==> src/rtl/uart_block_assembler.sv <==
// Packs consecutive UART bytes into one BLOCK_BYTES*8-bit block and hands it over a valid/ready handshake.
// Optional idle-timeout for partial blocks is enabled by defining UART_BLOCK_ASSEMBLER_TIMEOUT_EN.
module uart_block_assembler #(
    parameter int CLK_FREQ      = 100_000_000,
    parameter int BAUDRATE      = 115_200,
    parameter int BLOCK_BYTES   = 16,
    parameter int TIMEOUT_BYTES = 4
) (
    input  logic                               clk,
    input  logic                               rst_n,
    input  logic [7:0]                         byte_in,
    input  logic                               byte_valid,
    output logic [BLOCK_BYTES*8-1:0]           block_out,
    output logic                               block_valid,
    input  logic                               block_ready,
    output logic [$clog2(BLOCK_BYTES+1)-1:0]   byte_count,
    output logic                               overrun_err,
    output logic                               timeout_err
);

    localparam int W  = BLOCK_BYTES * 8;
    localparam int CW = $clog2(BLOCK_BYTES + 1);

    typedef enum logic [0:0] {
        S_COLLECT = 1'b0,
        S_HOLD    = 1'b1
    } state_t;

    state_t          r_state;
    logic [W-1:0]    r_block;
    logic [CW-1:0]   r_count;
    logic            r_valid;
    logic            r_overrun;
    logic            w_last;
    logic            w_tmo;

    assign w_last = (r_count == CW'(BLOCK_BYTES - 1));

`ifdef UART_BLOCK_ASSEMBLER_TIMEOUT_EN
    localparam int TIMEOUT_CYCLES = TIMEOUT_BYTES * 10 * (CLK_FREQ / BAUDRATE);
    localparam int TCW            = $clog2(TIMEOUT_CYCLES);

    logic [TCW-1:0]  r_tcnt;
    logic            r_timeout;

    // A byte arriving in the would-be timeout cycle wins, hence the !byte_valid term.
    assign w_tmo = (r_state == S_COLLECT) && !byte_valid && (r_count != '0) &&
                   (r_tcnt == TCW'(TIMEOUT_CYCLES - 1));

    // Idle counter: only runs while a partial block waits for more bytes.
    always_ff @(posedge clk) begin
        if (!rst_n) begin
            r_tcnt    <= '0;
            r_timeout <= 1'b0;
        end else begin
            r_timeout <= w_tmo;
            if ((r_state != S_COLLECT) || byte_valid || (r_count == '0) || w_tmo) begin
                r_tcnt <= '0;
            end else begin
                r_tcnt <= r_tcnt + TCW'(1);
            end
        end
    end

    assign timeout_err = r_timeout;
`else
    assign w_tmo       = 1'b0;
    assign timeout_err = 1'b0;
`endif

    // Collect/hold FSM with all block outputs registered.
    always_ff @(posedge clk) begin
        if (!rst_n) begin
            r_state   <= S_COLLECT;
            r_block   <= '0;
            r_count   <= '0;
            r_valid   <= 1'b0;
            r_overrun <= 1'b0;
        end else begin
            r_overrun <= 1'b0;
            case (r_state)
                S_COLLECT: begin
                    if (byte_valid) begin
                        r_block <= {r_block[W-9:0], byte_in};
                        r_count <= r_count + CW'(1);
                        if (w_last) begin
                            r_state <= S_HOLD;
                            r_valid <= 1'b1;
                        end
                    end else if (w_tmo) begin
                        r_block <= '0;
                        r_count <= '0;
                    end
                end
                S_HOLD: begin
                    if (block_ready) begin
                        // A byte coincident with the transfer becomes byte 0 of the next block.
                        r_valid <= 1'b0;
                        r_state <= S_COLLECT;
                        if (byte_valid) begin
                            r_block <= {r_block[W-9:0], byte_in};
                            r_count <= CW'(1);
                        end else begin
                            r_count <= '0;
                        end
                    end else if (byte_valid) begin
                        r_overrun <= 1'b1;
                    end
                end
                default: begin
                    r_state <= S_COLLECT;
                    r_valid <= 1'b0;
                    r_count <= '0;
                end
            endcase
        end
    end

    assign block_out   = r_block;
    assign block_valid = r_valid;
    assign byte_count  = r_count;
    assign overrun_err = r_overrun;

endmodule

==> config.mk <==
export PLATFORM = asap7
export DESIGN_NAME = uart_block_assembler
export DESIGN_NICKNAME = d
export VERILOG_FILES = /design/src/rtl/uart_block_assembler.sv
export SDC_FILE = /design/constraint.sdc
export NUM_CORES = 1
export LEC_CHECK = 0
export BUFFER_PORTS_ARGS = -buffer_cell BUFx2_ASAP7_75t_R
export CAP_MARGIN = 5
export CORE_MARGIN = 1.2
export CORE_UTILIZATION = 35
export CORNER = TC
export CTS_BUF_LIST = BUFx2_ASAP7_75t_R
export DETAILED_ROUTE_END_ITERATION = 16
export PLACE_DENSITY = 0.58
export SLEW_MARGIN = 0
export SYNTH_ARGS = -nofsm -noshare
export SYNTH_HDL_FRONTEND = slang
export SYNTH_SLANG_ARGS = --single-unit
==> constraint.sdc <==
# times in ps, capacitances in fF
create_clock -name clk -period 275 [get_ports clk]
set_input_delay 41.25 -clock clk [delete_from_list [all_inputs] [get_ports clk]]
set_output_delay 41.25 -clock clk [all_outputs]
set_load 5 [all_outputs]
# Word level (Yosys, flattened, before mapping)
# Index checks and enable logic that the tools add are counted.
# classes
addsub	1
n_eq_ne	4
muxes	16
bitwise_logic	2
n_reduce_logical	3
# ops
cell	n
$mux 128	2
$pmux 128 s2	1
$mux 5	2
$pmux 5 s2	1
$mux 1	8
$ne 2x2->1 const B	3
$add 5x1->5 const B	1
$eq 5x4->1 const B	1
$pmux 1 s2	2
$reduce_and 3->1	1
$reduce_or 3->1	1
$not 1->1	2
$reduce_and 2->1	1
# word_totals
ff_bits	136
in_bits	12
output_inout_bits	136
word_cells	31

# Depth between registers and ports, before layout
# Gate-level depths: netlist of the first run.
# depth
word_depth	4
ltp_mapped	6
depth_no_buf	4

# Worst setup path after synthesis of the first run
# OpenSTA, ideal clock, no wires.
# synth_timing
path_kind	reg2reg
startpoint	reg r_state
endpoint	reg r_block[122] (netlist: block_out[122])
setup_ps	20.3
arrival_ps	202.3
t_required_ps	254.7
slack_ps	52.4
path_stages_with_launch	7
path_buffers	2
synth_period_minus_slack_ps	222.6
path_cell_list	DFFHQNx1 -> NOR2x2 -> OR2x2 -> BUFx6f -> BUFx6f -> NAND2x1 -> OA211x2
# synth_via
elab_chain_cells	2
elab_cells_between_ends	3
classes_between	1 x eq/ne; 1 x mux; 1 x bitwise
# synth_lines
item	line	source
start, declared	29	state_t r_state;
start signal, assigned	74	r_state <= S_COLLECT;
start signal, assigned	87	r_state <= S_HOLD;
start signal, assigned	99	r_state <= S_COLLECT;
$not 1->1	-	
$pmux 128 s2	81	case (r_state)
end signal, assigned	84	r_block <= {r_block[W-9:0], byte_in};
end signal, assigned	101	r_block <= {r_block[W-9:0], byte_in};
end, declared	30	logic [W-1:0] r_block;
# Parallel ways exist; a longest one is shown, timed or not.
# A chain may end at the register's enable or synchronous reset.

# Worst setup path in the final report of the first run
# layout_timing
startpoint	reg r_state
endpoint	reg r_block[66] (netlist: block_out[66])
# Same word-level chain as after synthesis.

==> results of run 1 <==
[cells in the mapped netlist]
cell | number | area, um^2
AO21x2 | 3 | 0.306
TIELOx1 | 1 | 0.0437
AND3x1 | 3 | 0.262
AO21x1 | 1 | 0.0875
INVx3 | 1 | 0.0729
OR3x1 | 121 | 10.6
AND2x2 | 2 | 0.175
INVx1 | 136 | 5.95
BUFx6f | 11 | 1.60
DFFHQNx1 | 136 | 39.7
NOR2x1 | 1 | 0.0875
OR4x1 | 1 | 0.102
BUFx3 | 11 | 0.962
BUFx12f | 1 | 0.262
AND4x1 | 1 | 0.102
NOR2x2 | 1 | 0.146
OA211x2 | 129 | 15.0
AND3x2 | 1 | 0.102
OR2x2 | 1 | 0.0875
OR5x1 | 1 | 0.117
OA21x2 | 2 | 0.204
AND5x1 | 1 | 0.117
NAND2x1 | 12 | 1.05
INVx2 | 1 | 0.0583
BUFx2 | 33 | 2.41
[flip-flops by register name (all words and copies together), names as in the netlist]
signal and count:
block_valid 1, r_state 1, overrun_err 1, byte_count 5, block_out 128
[worst max-delay path: cells and delay by family (launching register included)]
family	cells	cell delay [ps]
compound gates	1	45
flops	1	76
simple gates	2	52
buf+inv	1	38
[stage by stage]
stage / std cells / utilization
after floorplan: 612 / -
after global placement: 822 / 0.402
after detailed placement: 822 / 0.402
after CTS: 857 / 0.413
after global routing: 865 / 0.416
final: 865 / 0.416
[placed cells by master (no fill, tap or decap), types with 2 or more instances in the layout]
master	count
INVx4	2
BUFx3	2
INVx3	7
AND3x1	3
AO21x2	3
INVx2	7
NAND2x1	12
OA21x2	2
OR3x1	121
INVx1	136
BUFx6f	8
OA211x2	129
AND2x2	2
DFFHQNx1	136
BUFx2	174
[metal layers]
metal / share of wire / track usage
M7: 0 / 0
M6: 0 / 0
M5: 0.032 / 0.0190
M4: 0.11 / 0.0361
M3: 0.46 / 0.131
M2: 0.40 / 0.165
[worst max-delay path by stage]
stage	endpoint	slack, ps	from
floorplan	block_out[122]	52	r_state
global placement	block_out[58]	40	byte_valid
detailed placement	block_out[66]	37	r_state
CTS	byte_count[0]	25	byte_count[0]
global route	block_out[67]	13	r_state
finish	block_out[66]	25	r_state
[cell families after synthesis]
kind of cell,after synthesis,synth area share
flops,136,0.498
buf+inv,194,0.142
other cells,1,0.000550
simple gates,146,0.162
compound gates,135,0.197
[repair_timing]
item                                   in CTS  in global routing
endpoints found under the hold margin       2                  8
setup buffers                               0                  0
hold buffers                                3                  8
[report_power, final]
part           switching, W  internal [W]
Clock              0.000221     0.0000821
Combinational      0.000148      0.000100
Sequential        0.0000110      0.000620
Total              0.000380      0.000802
[layout make-up]
cell class / instances / share of cell area
tie cells: 1 / 0.000472
clock buffers: 17 / 0.0134
flip-flops and latches: 136 / 0.428
multi-input cells: 281 / 0.308
clock inverters: 15 / 0.0116
inverters: 138 / 0.0656
repair buffers: 167 / 0.138
well taps: 110 / 0.0346
==> summary.md, run 1 <==
| Metric | Value |
|---|---|
| Crit path DAT | roughly 320 ps |
| Bufs on Longest Clock Path | 2 |
| Vias | 5908 |
| Setup crit start kind | flip-flop |
| Core Footprint | 223 um^2 |
| GRT Util Overall | 0.0714 |
| Reg2reg path depth | 4 |
| Die width | 17.5 um |
| Reg area | around 40 um^2 |
| Starting DRT DRC Count | ~150 |
| Nets@finish | 754 |
| Gpl congestion | 0.517 |
| Clk_skew | 7.49 ps |
| Hold Startpoint | block_ready |
| IO Pins | between 100 and 150 |
| Slowest CP cell | DFFHQNx1 |
| Max cap viols | 0 |
| DRC Markers | 0 |
| Height of the die | 17.5 um |
| WL/cell | 2.10 um |
| DR WL M3 | 833 um |
| Hold Vio Cnt, Final | 0 |
| # diodes | 0 |
| Status | finished clean |
| Initial core utilization | 0.357 |
| Filler cells | 1121 |
| RSZ-0062 raised after global routing | false |
| Slew HR | 0.664 |
| Remaining antenna violation count | 0 |
| Hold Path Class | primary input to flip-flop |
| R2R Setup Slk | about 25 ps |
| Clk Latency, worst-skew pair | 84 ps |
| Setup-failing EPs final | 0 |
| Cell Chain, Critical Path | NOR2x2, NOR2x1, BUFx6f, OA211x2 |
| Synth Area per Inst | around 0.13 um^2 |
| CP max FO | 65 |
| VDD IR max | 2.88 mV |
| Post-CTS Resized | 0 |
| Fin crit share | 0.909 |
| Routed WL | roughly 1800 um |
| Register area share after synthesis | 0.498 |
| Pre-CTS setup slack | ~37 ps |
| Max incr delay on CP | 76 ps |
| Worst slew pin tran | around 110 ps |
| Cell Area, Synth | 79.6 um^2 |
| Count of cell types in the netlist | 25 |
| Rows | 55 |
| M2 wire length | 720 um |
| Hold Crit Endpoint | byte_count[2] |
| Final hold slack | 12.0 ps |
| Yosys warns | 1 |
| Via density per instance | between 6 and 7 |
| Area grow syn2layout | 16.4% |
| H-tree levels | 4 |
| Num CTS Buffers | 17 |
| Die area | 306 um^2 |
| Dpl hpwl | 1260 um |
| Share of cells above drive strength 1 | 0.450 |
| Syn nets | roughly 620 |
| Hold depth | 4 |
| Critical Path End Type | flip-flop |
| Reg2reg end | block_out[66] |
| First-pass GRT wire length | 2780 um |
| Clock slew at reported path FFs | 36 ps |
| GRT overflow | 0 |
| Fmax | around 4000 MHz |
| M4 WL | a little over 200 um |
| RR Startpoint | r_state |
| PortBufs | 146 |
| PnR worst setup slack | 24.9 ps |
| Register bit count reported by yosys | about 140 |
| Drt pass-1 iters | 4 |
| Synth Instances | 612 |
| Crit path kind | flip-flop to flip-flop |
| Fin crit period | 250 ps |
| Largest net degree at the start of global routing | 66 |
| Final TNS setup | 0 ps |
| CTS tree | built |
| Leak | 80.7 nW |
| Post-Place Cell Area | 89.6 um^2 |
| Root Buffer | BUFx2 |
| WP data required | 344 ps |
| PwrDens | 12800 nW/um^2 |
| Final Max Slew Viols | 0 |
| Footprint of the multi-input gates | 28.6 um^2 |
| Clock Sinks | around 140 |
| Pwr Total | about 0.0012 W |
| Vias in the first global route | around 5.4k |
| Fin area | 92.7 um^2 |
Note: power is estimated with default switching activity, not from simulation.
==> inputs of run 2 (changes only) <==
PLACE_DENSITY = 0.6   (was 0.58)
clock period = 225 ps   (was 275 ps; I/O delays follow)
==> run 2 against run 1 <==
  * The flow now finishes with violations (negative setup slack)
  * Die area stayed put
  * Via count is 9.4% higher
  * Final cell count is 11% higher
  * Sequential share of layout area is 7.4 points lower
  * Sequential power is 23% higher
  * Final area is 21% higher
  * Routed wire length is 11% higher
  * Clock skew is 0.70 ps lower
  * Largest power group unchanged
  * Highest routed layer unchanged
==> summary.md, run 2 (synthesized netlist as in run 1, its figures left out) <==
| Metric | Value |
|---|---|
| RR Startpoint | r_state (unchanged) |
| Clk_skew | 6.80 ps (was 7.49 ps) |
| Most frequent cells in the layout | 136 x DFFHQNx1, 129 x OA211x2, 124 x INVx2 (was 174 x BUFx2, 136 x INVx1, 136 x DFFHQNx1) |
| Hold Vio Cnt, Final | 0 (unchanged) |
| Hold depth | 4 (unchanged) |
| Clk Latency, worst-skew pair | 83 ps (was 84 ps) |
| # diodes | 0 (unchanged) |
| Worst slew pin tran | 105 ps (was 107 ps) |
| IO Pins | 148 (unchanged) |
| Remaining antenna violation count | 0 (unchanged) |
| Height of the die | 17.5 um (unchanged) |
| Status | finished with violations (was finished clean) |
| Bufs on Longest Clock Path | 2 (unchanged) |
| Root Buffer | BUFx2 (unchanged) |
| CTS tree | built (unchanged) |
| Initial core utilization | 0.357 (unchanged) |
| Critical Path End Type | flip-flop (unchanged) |
| Vias in the first global route | 5526 (was 5372) |
| Nets@finish | 847 (was 754) |
| H-tree levels | 4 (unchanged) |
| Starting DRT DRC Count | 169 (was 149) |
| Setup crit start kind | flip-flop (unchanged) |
| Fin crit period | 235 ps (was 250 ps) |
| Dpl hpwl | 1260 um (about the same) |
| Num CTS Buffers | 17 (unchanged) |
| RSZ-0062 raised after global routing | true (was false) |
| Hold Crit Endpoint | byte_count[1] (was byte_count[2]) |
| Share of cells above drive strength 1 | 0.650 (was 0.450) |
| Reg2reg path depth | 5 (was 4) |
| Die area | 306 um^2 (unchanged) |
| GRT Util Overall | 0.0728 (was 0.0714) |
| WP data required | 303 ps (was 344 ps) |
| Die width | 17.5 um (unchanged) |
| Max cap viols | 0 (unchanged) |
| R2R Setup Slk | -10 ps (was 25 ps) |
| Via density per instance | 6.74 (was 6.83) |
| GRT overflow | 0 (unchanged) |
| Max reg flops | 128 (unchanged) |
| Clock slew at reported path FFs | 36 ps (about the same) |
| Hold Startpoint | rst_n (was block_ready) |
| Setup-failing EPs final | 65 (was 0) |
| Footprint of the multi-input gates | 28.7 um^2 (was 28.6 um^2) |
| Reg2reg end | block_out[76] (was block_out[66]) |
| Slew HR | 0.672 (was 0.664) |
| Area grow syn2layout | 40.6% (was 16.4%) |
| Fmax | 4250 MHz (was 4000 MHz) |
| Core Footprint | 223 um^2 (unchanged) |
| Gpl congestion | 0.525 (was 0.517) |
| Routed WL | 2020 um (was 1820 um) |
| Hold Path Class | primary input to flip-flop (unchanged) |
| Fin crit share | 1.05 (was 0.909) |
| Drt pass-1 iters | 4 (unchanged) |
| Pre-CTS setup slack | 0.761 ps (was 36.7 ps) |
| Clock Sinks | 136 (unchanged) |
| Largest net degree at the start of global routing | 90 (was 66) |
| Vias | 6461 (was 5908) |
| PwrDens | 13900 nW/um^2 (was 12800 nW/um^2) |
| PnR worst setup slack | -10.3 ps (was 24.9 ps) |
| WL/cell | 2.11 um (was 2.10 um) |
| Final Max Slew Viols | 0 (unchanged) |
| DRC Markers | 0 (unchanged) |
| CP max FO | 22 (was 65) |
| VDD IR max | 3.20 mV (was 2.88 mV) |
| Failing checks | negative setup slack |
| Final TNS setup | -235 ps (was 0 ps) |
| Filler cells | 1093 (was 1121) |
| Rows | 55 (unchanged) |
| Crit path kind | flip-flop to flip-flop (unchanged) |
| Reg area | 39.7 um^2 (unchanged) |
| Commonest non-fill, non-tap cell in the layout | DFFHQNx1 (was BUFx2) |
| PortBufs | 146 (unchanged) |
| Leak | 124 nW (was 80.7 nW) |
| First-pass GRT wire length | 2840 um (was 2780 um) |
| Crit path DAT | 314 ps (was 319 ps) |
[run 2: cell types whose count changed in the layout (fill, tap and decap cells not counted), moves of 3 or more]
cell     previous run  this run
BUFx12f             0         3
BUFx16f             0         4
BUFx2             174        47
BUFx3               2       112
BUFx4f              0        25
BUFx6f              8        88
INVx1             136        19
INVx2               7       124
INVx3               7         4
[run 2: what timing repair did]
item	in CTS	in global routing
setup buffers	4	76
resized for setup	58	410
endpoints found under the hold margin	14	1
setup endpoints to repair	90	245
pin swaps	0	84
hold buffers	13	1
cloned	0	8
[run 2: worst max path at each step]
stage                              from        endpoint  slack (ps)  depth (start not counted)
final                           r_state   block_out[76]         -10                          5
after global routing      byte_count[2]   byte_count[2]         -15                          2
after CTS                 byte_count[2]   byte_count[2]          -7                          2
after detailed placement        r_state   block_out[56]         0.8                          4
after global placement          r_state   block_out[64]           4                          4
after floorplan                 r_state  block_out[122]           2                          6
[run 2: critical path, stage by stage, from the launching register on]
cell and delay [ps]:
DFFHQNx1 71, NOR2x2 32, BUFx6f 33, BUFx12f 26
OR3x1 30, OA211x2 35
[run 2: report_power, final]
part | leakage (nW) | switching (W) | internal [W]
Combinational | 91.1 | 0.000200 | 0.000204
Clock | 2.17 | 0.000257 | 0.000112
Sequential | 30.7 | 0.0000216 | 0.000758
[run 2: layout make-up]
| cell class | instances | area share |
|---|---|---|
| Tap cell | 110 | 0.0287 |
| Inverter | 138 | 0.0696 |
| Tie cell | 1 | 0.000391 |
| Multi-Input combinational cell | 281 | 0.256 |
| Clock inverter | 10 | 0.00599 |
| Sequential cell | 136 | 0.354 |
| Clock buffer | 22 | 0.0143 |
| Timing Repair Buffer | 260 | 0.271 |
[run 2: layer usage]
metal	part of all wire	routed length, um	vias up	global-route usage
M1	-	-	2496	-
M2	0.39	785	3467	0.164
M3	0.46	935	411	0.131
M4	0.12	237	87	0.0440
M5	0.030	61	0	0.0206
M6	0	0	0	0
M7	0	0	-	0
[run 2: stage by stage]
step                power [W]  instances  utilization  instance area, um^2  hold WS (ps)
floorplan             0.00104        612            -                 79.6          36.3
global placement      0.00110        824        0.403                 89.9          64.1
detailed placement    0.00110        824        0.403                 89.9          64.7
CTS                   0.00146        873        0.423                 94.4          2.78
global route          0.00160        958        0.502                  112          5.46
finish                0.00155        958        0.502                  112          13.2
==> inputs of run 3 (changes only) <==
==> constraint.sdc (replaced) <==
# times in ps, capacitances in fF
create_clock -name clk -period 225 [get_ports clk]
set_input_delay 22.5 -clock clk [delete_from_list [all_inputs] [get_ports clk]]
set_output_delay 22.5 -clock clk [all_outputs]
set_load 5 [all_outputs]
==> run 3 against run 2 <==
  * The run still ends with negative setup slack unresolved
  * Register-to-register slack better by 8 ps
  * Sequential power fell by 1%
  * Worst setup slack gained 8.4 ps
  * Global-route usage decreased by 0.076 points
  * Sequential share of layout area grew 5.9 points
  * First-iteration DRC count rose by 22%
  * Final area is 14% lower
==> summary.md, run 3 (synthesized netlist as in run 1, its figures left out) <==
| Metric | Value |
|---|---|
| Final Max Slew Viols | 0 (unchanged) |
| Fin crit period | 227 ps (was 235 ps) |
| GRT Util Overall | 0.0720 (was 0.0728) |
| Rows | 55 (unchanged) |
| # diodes | 0 (unchanged) |
| Critical Path End Type | flip-flop (unchanged) |
| Share of cells above drive strength 1 | 0.473 (was 0.650) |
| Hold Path Class | primary input to flip-flop (unchanged) |
| Num CTS Buffers | 17 (unchanged) |
| Reg2reg path depth | 4 (was 5) |
| Setup crit start kind | flip-flop (unchanged) |
| Hold Crit Endpoint | overrun_err (was byte_count[1]) |
| Largest net degree at the start of global routing | 67 (was 90) |
| IO Pins | 148 (unchanged) |
| Root Buffer | BUFx2 (unchanged) |
| Crit path DAT | 296 ps (was 314 ps) |
| Drt pass-1 iters | 4 (unchanged) |
| Clock Sinks | 136 (unchanged) |
| Failing checks | negative setup slack (unchanged) |
| Clk_skew | 7.43 ps (was 6.80 ps) |
| PortBufs | 146 (unchanged) |
| Starting DRT DRC Count | 207 (was 169) |
| Via density per instance | 6.78 (was 6.74) |
| Core Footprint | 223 um^2 (unchanged) |
| Routed WL | 1860 um (was 2020 um) |
| WP data required | 295 ps (was 303 ps) |
| Most frequent cells in the layout | 136 x DFFHQNx1, 136 x BUFx2, 133 x INVx1 (was 136 x DFFHQNx1, 129 x OA211x2, 124 x INVx2) |
| Gpl congestion | 0.544 (was 0.525) |
| Remaining antenna violation count | 0 (unchanged) |
| Final core utilization | 0.430 (was 0.502) |
| Die width | 17.5 um (unchanged) |
| Clock slew at reported path FFs | 39 ps (was 36 ps) |
| CTS tree | built (unchanged) |
| Vias in the first global route | 5514 (was 5526) |
| Vias | 6033 (was 6461) |
| M4 WL | 223 um (was 237 um) |
| RR Startpoint | r_state (unchanged) |
| First-pass GRT wire length | 2810 um (was 2840 um) |
| M2 wire length | 710 um (was 785 um) |
| Hold Vio Cnt, Final | 0 (unchanged) |
| Setup-failing EPs final | 18 (was 65) |
| Final TNS setup | -12.8 ps (was -235 ps) |
| WL/cell | 2.09 um (was 2.11 um) |
| Reg2reg end | block_out[104] (was block_out[76]) |
| Hold Startpoint | byte_valid (was rst_n) |
| Die area | 306 um^2 (unchanged) |
| Hold depth | 5 (was 4) |
| PnR worst setup slack | -1.89 ps (was -10.3 ps) |
| Max reg flops | 128 (unchanged) |
| Crit path kind | flip-flop to flip-flop (unchanged) |
| Bufs on Longest Clock Path | 2 (unchanged) |
| Status | finished with violations (unchanged) |
| Fin crit share | 1.01 (was 1.05) |
| Worst slew pin tran | 106 ps (was 105 ps) |
| Nets@finish | 779 (was 847) |
| DRC Markers | 0 (unchanged) |
| Leak | 87.2 nW (was 124 nW) |
| Clk Latency, worst-skew pair | 84 ps (was 83 ps) |
| H-tree levels | 4 (unchanged) |
| Max cap viols | 0 (unchanged) |
| DR WL M3 | 857 um (was 935 um) |
| Slew HR | 0.669 (was 0.672) |
| GRT overflow | 0 (unchanged) |
| Height of the die | 17.5 um (unchanged) |
| Initial core utilization | 0.357 (unchanged) |
| VDD IR max | 3.69 mV (was 3.20 mV) |
| Fmax | 4410 MHz (was 4250 MHz) |
| RSZ-0062 raised after global routing | true (unchanged) |
| R2R Setup Slk | -2 ps (was -10 ps) |
| PwrDens | 15300 nW/um^2 (was 13900 nW/um^2) |
| CP max FO | 54 (was 22) |
| Area grow syn2layout | 20.6% (was 40.6%) |
| Dpl hpwl | 1280 um (was 1260 um) |
[run 3: how the worst max path moves through the flow]
stage,start,end,slack (ps),cells past startpoint
after detailed placement,r_state,block_out[65],-0.5,4
after floorplan,r_state,block_out[122],2,6
final,r_state,block_out[104],-2,4
after global routing,r_state,block_out[7],-2,4
after global placement,r_state,block_out[56],3,4
after CTS,byte_count[3],byte_count[3],0.7,2
[run 3: power breakdown]
group	internal [W]	switching (W)	leakage, nW
clock network	0.000108	0.000274	2.40
logic	0.000136	0.000184	54.2
registers	0.000757	0.0000132	30.7
total	0.00100	0.000472	87.2
[run 3: area by class of cell]
type | instances | area [um^2]
Clock buffer | 19 | 1.39
Clock inverter | 13 | 1.01
Fill cell | 1135 | 127
Inverter | 138 | 6.12
Multi-Input combinational cell | 281 | 28.6
Sequential cell | 136 | 39.7
Tap cell | 110 | 3.21
Tie cell | 1 | 0.0437
Timing Repair Buffer | 192 | 15.9
[run 3: stage by stage]
stage / instances / setup WS (ps) / hold slack, ps / power (W) / cell area (um^2)
3_3_place_gp: 825 / 2.82 / 53.1 / 0.00110 / 89.9
6_report: 890 / -1.89 / 9.47 / 0.00147 / 96.0
4_1_cts: 881 / 0.657 / 3.67 / 0.00147 / 94.1
3_5_place_dp: 825 / -0.479 / 53.3 / 0.00110 / 89.9
2_1_floorplan: 612 / 2.41 / 25.1 / 0.00104 / 79.6
5_1_grt: 890 / -1.51 / 1.07 / 0.00152 / 96.0
[run 3: layer usage]
metal  share of wire  global-route usage
M3              0.46               0.134
M4              0.12              0.0435
M2              0.38               0.154
M6                 0                   0
M5             0.036              0.0232
M7                 0                   0
[run 3: timing repair]
item                       CTS  global route
pin swaps                    0             3
gates cloned                 0             1
hold buffers                21             0
resized for setup            2            65
hold endpoints to repair    15             0
setup buffers                3             9
setup endpoints to repair   49           128
[run 3: critical path, cell delays in order, from the launching register on]
cell and delay (ps):
DFFHQNx1 69, NOR2x2 28, NOR2x2 25, BUFx12f 27, OA211x2 41
